## config.mk

```make
export PLATFORM = ihp-sg13g2
export DESIGN_NAME = alu_seq
export DESIGN_NICKNAME = d
export VERILOG_FILES = /design/src/rtl/alu_pkg.sv /design/src/rtl/alu_muldiv_iter.sv /design/src/rtl/alu_seq.sv
export SDC_FILE = /design/constraint.sdc
export NUM_CORES = 2
export LEC_CHECK = 0
export BUFFER_PORTS_ARGS = -buffer_cell sg13g2_buf_4
export CAP_MARGIN = 20
export CELL_PAD_IN_SITES_DETAIL_PLACEMENT = 0
export CELL_PAD_IN_SITES_GLOBAL_PLACEMENT = 1
export CORE_AREA = 35 35 446 449
export CTS_CLUSTER_SIZE = 8
export DETAILED_ROUTE_END_ITERATION = 12
export DIE_AREA = 0 0 481 484
export PLACE_DENSITY = 0.82
export RECOVER_POWER = 50
export SYNTH_ARGS = -nofsm -noshare
export SYNTH_HDL_FRONTEND = slang
export SYNTH_HIERARCHICAL = 1
export SYNTH_SLANG_ARGS = --single-unit
export TNS_END_PERCENT = 20
```

## constraint.sdc

```tcl
create_clock -name clk -period 3.84 [get_ports clk]
set_input_delay 0.192 -clock clk [delete_from_list [all_inputs] [get_ports clk]]
set_output_delay 0.192 -clock clk [all_outputs]
set_load 0.01 [all_outputs]
```

## src/rtl/alu_pkg.sv

```systemverilog
// alu_pkg: shared opcodes, FSM states and helpers
// for the sequential EX-stage ALU.
package alu_pkg;

  localparam logic [3:0] OP_AND   = 4'b0000;
  localparam logic [3:0] OP_OR    = 4'b0001;
  localparam logic [3:0] OP_ADD   = 4'b0010;
  localparam logic [3:0] OP_SUB   = 4'b0110;
  localparam logic [3:0] OP_SLT   = 4'b0111;
  localparam logic [3:0] OP_NOR   = 4'b1100;
  localparam logic [3:0] OP_MULTU = 4'b1000;
  localparam logic [3:0] OP_DIVU  = 4'b1001;

  typedef enum logic {
    IDLE,
    RUN
  } state_e;

  // Two's complement overflow from operand/result sign bits.
  function automatic logic ovf_f(
    input logic sa,
    input logic sb,
    input logic sr,
    input logic sub
  );
    if (sub) return (sa != sb) && (sr != sa);
    return (sa == sb) && (sr != sa);
  endfunction

endpackage

```

## src/rtl/alu_muldiv_iter.sv

```systemverilog
// alu_muldiv_iter: one-bit-per-cycle unsigned
// multiply (shift-add) and divide (restoring).
module alu_muldiv_iter
  import alu_pkg::*;
#(
  parameter int WIDTH = 64
) (
  input  logic             clk,
  input  logic             reset,
  input  logic             load,
  input  logic             is_div,
  input  logic             step,
  input  logic [WIDTH-1:0] a,
  input  logic [WIDTH-1:0] b,
  output logic             cnt_zero,
  output logic [WIDTH-1:0] res_lo,
  output logic [WIDTH-1:0] res_hi
);

  localparam int CW = $clog2(WIDTH);

  logic [2*WIDTH-1:0] acc_q;
  logic [2*WIDTH-1:0] acc_d;
  logic [WIDTH-1:0]   opnd_q;
  logic [CW-1:0]      cnt_q;
  logic               div_q;

  logic [WIDTH:0]     sum;
  logic [WIDTH:0]     tmp;
  logic [WIDTH:0]     dif;
  logic               ge;
  logic [WIDTH-1:0]   rem;

  // Next accumulator: the step the final cycle also registers upstream.
  always_comb begin
    acc_d = acc_q;
    sum   = {1'b0, acc_q[2*WIDTH-1:WIDTH]}
          + (acc_q[0] ? {1'b0, opnd_q} : '0);
    tmp   = acc_q[2*WIDTH-1:WIDTH-1];
    dif   = tmp - {1'b0, opnd_q};
    ge    = ~dif[WIDTH];
    rem   = ge ? dif[WIDTH-1:0] : tmp[WIDTH-1:0];
    if (div_q)
      acc_d = {rem, acc_q[WIDTH-2:0], ge};
    else
      acc_d = {sum, acc_q[WIDTH-1:1]};
  end

  assign res_lo   = acc_d[WIDTH-1:0];
  assign res_hi   = acc_d[2*WIDTH-1:WIDTH];
  assign cnt_zero = (cnt_q == '0);

  // Operand capture on load, one iteration per step.
  always_ff @(posedge clk or posedge reset) begin
    if (reset) begin
      acc_q  <= '0;
      opnd_q <= '0;
      cnt_q  <= '0;
      div_q  <= 1'b0;
    end else if (load) begin
      acc_q  <= {{WIDTH{1'b0}}, a};
      opnd_q <= b;
      cnt_q  <= CW'(WIDTH - 1);
      div_q  <= is_div;
    end else if (step) begin
      acc_q  <= acc_d;
      cnt_q  <= cnt_q - CW'(1);
    end
  end

endmodule

```

## src/rtl/alu_seq.sv

```systemverilog
// alu_seq: EX-stage ALU with single-cycle logic/arith
// and iterative MULTU/DIVU behind start/busy/done.
module alu_seq
  import alu_pkg::*;
#(
  parameter int WIDTH = 64
) (
  input  logic             clk,
  input  logic             reset,
  input  logic             start,
  input  logic [3:0]       ALUOp,
  input  logic [WIDTH-1:0] a,
  input  logic [WIDTH-1:0] b,
  output logic             busy,
  output logic             done,
  output logic [WIDTH-1:0] lo,
  output logic [WIDTH-1:0] hi,
  output logic             zero,
  output logic             overflow,
  output logic             div_zero
);

  state_e           state_q;
  logic             busy_q;
  logic             done_q;
  logic [WIDTH-1:0] lo_q;
  logic [WIDTH-1:0] hi_q;
  logic             zero_q;
  logic             ovf_q;
  logic             dz_q;

  logic [WIDTH-1:0] sum;
  logic [WIDTH-1:0] dif;
  logic [WIDTH-1:0] sc_lo;
  logic             sc_ovf;
  logic             is_mul;
  logic             is_div;
  logic             b_zero;
  logic             load;
  logic             step;
  logic             cnt_zero;
  logic [WIDTH-1:0] it_lo;
  logic [WIDTH-1:0] it_hi;

  // Single-cycle result and iterative-unit control.
  always_comb begin
    sum    = a + b;
    dif    = a - b;
    sc_lo  = '0;
    sc_ovf = 1'b0;
    case (ALUOp)
      OP_AND: sc_lo = a & b;
      OP_OR:  sc_lo = a | b;
      OP_NOR: sc_lo = ~(a | b);
      OP_ADD: begin
        sc_lo  = sum;
        sc_ovf = ovf_f(a[WIDTH-1], b[WIDTH-1],
                       sum[WIDTH-1], 1'b0);
      end
      OP_SUB: begin
        sc_lo  = dif;
        sc_ovf = ovf_f(a[WIDTH-1], b[WIDTH-1],
                       dif[WIDTH-1], 1'b1);
      end
      OP_SLT: sc_lo = {{(WIDTH-1){1'b0}},
                       $signed(a) < $signed(b)};
      default: begin
        sc_lo  = '0;
        sc_ovf = 1'b0;
      end
    endcase
    is_mul = (ALUOp == OP_MULTU);
    is_div = (ALUOp == OP_DIVU);
    b_zero = (b == '0);
    load   = (state_q == IDLE) && start
           && (is_mul || (is_div && !b_zero));
    step   = (state_q == RUN);
  end

  alu_muldiv_iter #(
    .WIDTH(WIDTH)
  ) u_iter (
    .clk     (clk),
    .reset   (reset),
    .load    (load),
    .is_div  (is_div),
    .step    (step),
    .a       (a),
    .b       (b),
    .cnt_zero(cnt_zero),
    .res_lo  (it_lo),
    .res_hi  (it_hi)
  );

  // Control FSM; results and flags change only with done.
  always_ff @(posedge clk or posedge reset) begin
    if (reset) begin
      state_q <= IDLE;
      busy_q  <= 1'b0;
      done_q  <= 1'b0;
      lo_q    <= '0;
      hi_q    <= '0;
      zero_q  <= 1'b1;
      ovf_q   <= 1'b0;
      dz_q    <= 1'b0;
    end else begin
      done_q <= 1'b0;
      unique case (state_q)
        IDLE: begin
          if (load) begin
            state_q <= RUN;
            busy_q  <= 1'b1;
          end else if (start) begin
            done_q <= 1'b1;
            if (is_div) begin
              lo_q   <= '1;
              hi_q   <= a;
              zero_q <= 1'b0;
              ovf_q  <= 1'b0;
              dz_q   <= 1'b1;
            end else begin
              lo_q   <= sc_lo;
              hi_q   <= '0;
              zero_q <= (sc_lo == '0);
              ovf_q  <= sc_ovf;
              dz_q   <= 1'b0;
            end
          end
        end
        RUN: begin
          if (cnt_zero) begin
            state_q <= IDLE;
            busy_q  <= 1'b0;
            done_q  <= 1'b1;
            lo_q    <= it_lo;
            hi_q    <= it_hi;
            zero_q  <= (it_lo == '0);
            ovf_q   <= 1'b0;
            dz_q    <= 1'b0;
          end
        end
        default: state_q <= IDLE;
      endcase
    end
  end

  assign busy     = busy_q;
  assign done     = done_q;
  assign lo       = lo_q;
  assign hi       = hi_q;
  assign zero     = zero_q;
  assign overflow = ovf_q;
  assign div_zero = dz_q;

endmodule

```

* After elaboration in Yosys (flattened, before gate mapping)
Cells that the tools add are included.
Cells by class: $lt $le $gt $ge 1, reduce and logical (&&, ||, !) cells 15, bitwise gates (word level) 5, $add $sub $neg 5, mux-type cells 42, eq/ne operators 15
Operators by type and width (number):
- 2-to-1 mux 64 bit | 10
- 2-to-1 mux 128 bit | 3
- case mux 64 bit (6 select lines) | 1
- case mux 64 bit (2 select lines) | 2
- logical NOT 64 bit | 3
- adder 64 x 65 -> 65 bit | 1
- subtractor 65 x 64 -> 65 bit | 1
- adder 64 bit | 1
- AND 64 bit | 1
- < comparator 64 bit | 1
- inverter 64 bit | 1
- bitwise OR 64 bit | 1
- subtractor 64 bit | 1
- 2-to-1 mux 1 bit | 17
- case mux 1 bit (2 select lines) | 7
- == test 4 bit (second input constant) | 3
- 2-to-1 mux 6 bit | 2
- == test 4 x 3 -> 1 bit (second input constant) | 2
- logical NOT 6 bit | 1
- != test 2 bit (second input constant) | 3
- subtractor 6 x 1 -> 6 bit (second input constant) | 1
- logical AND 1 bit | 5
- == test 4 x 1 -> 1 bit (second input constant) | 1
- == test 4 x 2 -> 1 bit (second input constant) | 1
- other kinds (10) | 13
Word-level totals: flip-flop bits (word level) 333, output and inout port bits 133

* Logic depth before layout (Yosys ltp)
depth after elaboration 8, gate-level depth with buffers 25

* By module
The synthesis kept the hierarchy.
Modules (own cells, without submodules):
- alu_muldiv_iter | instances 1, area an instance 39692.0 sq um, cells an instance 3246
- alu_seq | instances 1, area an instance 34151.6 sq um, cells an instance 3023

* Worst setup path after synthesis
No wires, ideal clock.
kind input port to flip-flop, from input b[0], to register zero_q (netlist: zero), arrival 2.832 ns, path slack 0.872 ns, stages on the path 22, cell sequence buf_8 -> nor2b_2 -> buf_4 -> a21o_1 -> buf_8 -> a21o_1 -> buf_4 -> a21oi_2 -> or3_1 -> buf_4 -> a221oi_1 -> nand4_1 -> nor4_2 -> nand4_1 -> nor4_2 -> nand4_1 -> nor4_1 -> nand4_1 -> or4_1 -> nor4_2 -> and4_1 -> a221oi_1
Between the ends: word-level cells in the longest chain between the ends 8, elaborated cells on any way between the ends 19, those cells by class add/sub: 2; order compare: 1; eq/ne: 1; mux: 5; bitwise: 3; reduce/logical: 7
RTL lines:
- start, declared | RTL line alu_seq.sv:13 | input logic [WIDTH-1:0] b,
- parallel branches: the longest is 8 deep, another holds subtractor 64 bit
- end signal, assigned | RTL line alu_seq.sv:124 | zero_q <= (sc_lo == '0);
- end signal, assigned | RTL line alu_seq.sv:137 | zero_q <= (it_lo == '0);
- end, declared | RTL line alu_seq.sv:28 | logic zero_q;
Parallel ways; which one is timed is not known. The select of a mux whose other input is x is not followed. A chain may end at the register's enable or synchronous reset.

* Final worst setup path
from input b[27], to register zero_q (netlist: zero)
The elaborated chain is that of the path after synthesis.

==> load_flow_metrics.sql <==
INSERT INTO impl_metrics (metric_group, metric, value, unit) VALUES
('sta', 'fin_worst_skew', '17.83', 'ps'),
('synth', 'post_synth_main_area_contributors', 'sg13g2_dfrbpq_1, sg13g2_o21ai_1, sg13g2_nand2_1', ''),
('routing', 'drcViolationCount', '0', ''),
('job', 'timing.max_cap.violations', '0', ''),
('setup_path', 'worstPathRequired', '3990', 'ps'),
('layout', 'final_layout_size_suffix_gt1_share', '4.590', '%'),
('pwr', 'leakage_power_total', '5916', 'nW'),
('grt', 'globalRouteOverflowTotal', '0', ''),
('placed_design', 'place.detailed.hpwl', '193.9', 'mm'),
('die', 'i_o_pin_count', '268', ''),
('placed_design', 'port_buffers', '267', ''),
('synth', 'synth_compound_area_share', '24.26', '%'),
('synth', 'synth_area', '73850', 'µm²'),
('layout', 'layout_commonest_cell', 'sg13g2_buf_1', ''),
('synth', 'syn_avg_cell_area', '11.78', 'µm²'),
('sta', 'hold_ws', '80.13', 'ps'),
('synth', 'synth-main-ff-cell', 'sg13g2_dfrbpq_1', ''),
('synth', 'yosys_register_bits', '333', ''),
('clocking', 'tritoncts', 'done', ''),
('synth', 'share_of_the_synthesized_area_in_the_top_cell_type', '22.09', '%'),
('worst_hold_path', 'hold_path_depth', '3', ''),
('synth', 'synth_xor_xnor_area_share', '8.040', '%'),
('setup_path', 'timing.critical_path.slowest_stage_cell', 'sg13g2_nor4_1', ''),
('synth', 'main_combinational_cell_family_by_area_after_synthesis', 'simple AND/OR/NAND/NOR gates', ''),
('layout', 'antenna_cells_inserted', '0', ''),
('pwr', 'power-per-cell-area', '118.9', 'nW/µm²'),
('synth', 'ys.warnings.count', '4', ''),
('clocking', 'cts.htree.levels', '3', ''),
('layout', 'multiInputGateArea', '48920', 'µm²'),
('setup_path', 'regToRegSetupSlack', '270', 'ps'),
('clocking', 'clock_tree.root_cell', 'sg13g2_buf_16', ''),
('placed_design', 'gp_congestion', '0.5585', ''),
('clocking', 'cts-buffers-inserted', '51', ''),
('routing', 'drt-pass1-iter-count', '6', ''),
('status', 'status', 'completed', ''),
('grt', 'number_of_antenna_violations_at_the_first_check_in_global_routing', '0', ''),
('sta', 'finalWorstPathRequiredPeriod', '3628', 'ps'),
('die', 'fp.dieH', '484', 'µm'),
('setup_path', 'worst_ep_arrival_time', '3780', 'ps'),
('synth', 'synthesis.instances', '6269', ''),
('die', 'start_util', '44.03', '%'),
('layout', 'synthToLayoutAreaGrowth', '5.464', '%'),
('setup_path', 'critical-path-top-delay-family', 'simple AND/OR/NAND/NOR gates', ''),
('clocking', 'clkLatencyLatePin', '300', 'ps'),
('setup_path', 'reg_to_reg_end', 'u_iter/acc_q[67]$_DFFE_PP0P_', ''),
('setup_path', 'cp_max_fo', '7', ''),
('sta', 'fin_tns_setup', '0', 'ps'),
('routing', 'routedWlPerCell', '35.01', 'µm'),
('routing', 'wl', '231.1', 'mm'),
('sta', 'unrepaired_setup_endpoints_after_global_routing', 'no', ''),
('clocking', 'clock_path_buffers', '3', ''),
('pwr', 'worst_ir_drop_vdd', '6.894', 'mV'),
('worst_hold_path', 'whs_endpoint', 'u_iter/acc_q[51]$_DFFE_PP0P_', ''),
('worst_hold_path', 'hold_class', 'in -> reg', ''),
('layout', 'finish.cell_count_without_fillers', '6602', ''),
('sta', 'slew_violations', '0', ''),
('sta', 'worst_slew_pin_slew', '723.2', 'ps'),
('die', 'fp.dieW', '481', 'µm'),
('synth', 'muxShareOfSynthArea', '3.052', '%'),
('die', 'design.core.area', '167700', 'µm²'),
('layout', 'seq_area', '16320', 'µm²'),
('sta', 'fanout_violations', '0', ''),
('layout', 'nNetsFinal', '6732', ''),
('die', 'well_tap_count', '0', ''),
('die', 'design.die.area', '232800', 'µm²'),
('layout', 'layout.cells.most_common_list', 'sg13g2_buf_1, sg13g2_nand2_1, sg13g2_o21ai_1', ''),
('pwr', 'report.power.total', '9.263', 'mW'),
('setup_path', 'worst_setup_path_start_kind', 'primary input', ''),
('synth', 'post_synth_num_cell_types', '41', ''),
('sta', 'report.final.hold_viol_count', '0', ''),
('setup_path', 'worstRegToRegCells', '18', '');
## power breakdown
part           internal [mW]  total (mW)  switching (mW)
Clock                   2.18        3.35            1.17
Combinational          0.486        1.41           0.923
Sequential              4.49        4.50          0.0127
Total                   7.15        9.26            2.11
## area by class of cell
cell class              instances  area share (%)
multi-input cells            4915           62.81
flip-flops and latches        333           20.95
repair buffers               1049           11.16
clock buffers                  58           3.350
inverters                     247           1.731
## tightest hold or removal path, cell delays in order
cell and delay (ps):
sg13g2_buf_4 70, sg13g2_nand2_1 40, sg13g2_o21ai_1 40
## cells in the mapped netlist (184+ instances only)
cell type        instances
sg13g2_nand3_1         321
sg13g2_o21ai_1         661
sg13g2_a221oi_1        192
sg13g2_dfrbpq_1        333
sg13g2_buf_1           455
sg13g2_nor2_1          588
sg13g2_inv_1           245
sg13g2_a21oi_1         515
sg13g2_nor2b_1         285
sg13g2_nand2_1         666
sg13g2_buf_2           184
sg13g2_xnor2_1         279
## cells by family after synthesis
| group | Yosys count |
|---|---|
| xor+xnor | 409 |
| simple gates | 2645 |
| mux | 124 |
| buf+inv | 1021 |
| compound gates | 1737 |
| flops | 333 |
## routing by layer
| metal | GRT usage, % | vias up | wire length (µm) |
|---|---|---|---|
| Metal1 | - | 22309 | - |
| Metal2 | 26.88 | 22142 | 100800 |
| Metal3 | 21.82 | 2219 | 112500 |
| Metal4 | 0.4222 | 117 | 15860 |
| Metal5 | 0.2282 | - | 1962 |
## what timing repair did
item,CTS,global route
hold buffers,4,0
setup buffers,0,1
setup endpoints to repair,0,7
gates resized for setup,0,1
hold endpoints to repair,4,0
## worst max path at each step
stage | startpoint | to | slack (ps) | cells after the start
after floorplan | reset | u_iter/acc_q[0]$_DFFE_PP0P_ | 70 | 1
after global placement | b[27] | zero$_DFFE_PP1P_ | -10 | 20
after detailed placement | b[27] | zero$_DFFE_PP1P_ | -60 | 20
after CTS | u_iter/acc_q[0]$_DFFE_PP0P_ | hi[62]$_DFFE_PP0P_ | 180 | 21
after global routing | u_iter/opnd_q[10]$_DFFE_PP0P_ | hi[8]$_DFFE_PP0P_ | 7 | 18
final | b[27] | zero$_DFFE_PP1P_ | 210 | 20
## registers in the layout, indices dropped and copies added, names as in the netlist
register and count:
overflow 1, u_iter/div_q 1, done 1, u_iter/acc_q 128
state_q 1, zero 1, hi 64, busy 1
div_zero 1, u_iter/opnd_q 64, u_iter/cnt_q 6, lo 64
## per-stage QoR
step / util (%) / instance area (µm²)
floorplan: - / 73850
global placement: 45.40 / 76160
detailed placement: 45.40 / 76160
CTS: 47.00 / 78830
global route: 46.43 / 77880
finish: 46.43 / 77880
Power figures use the tool's default switching activity.
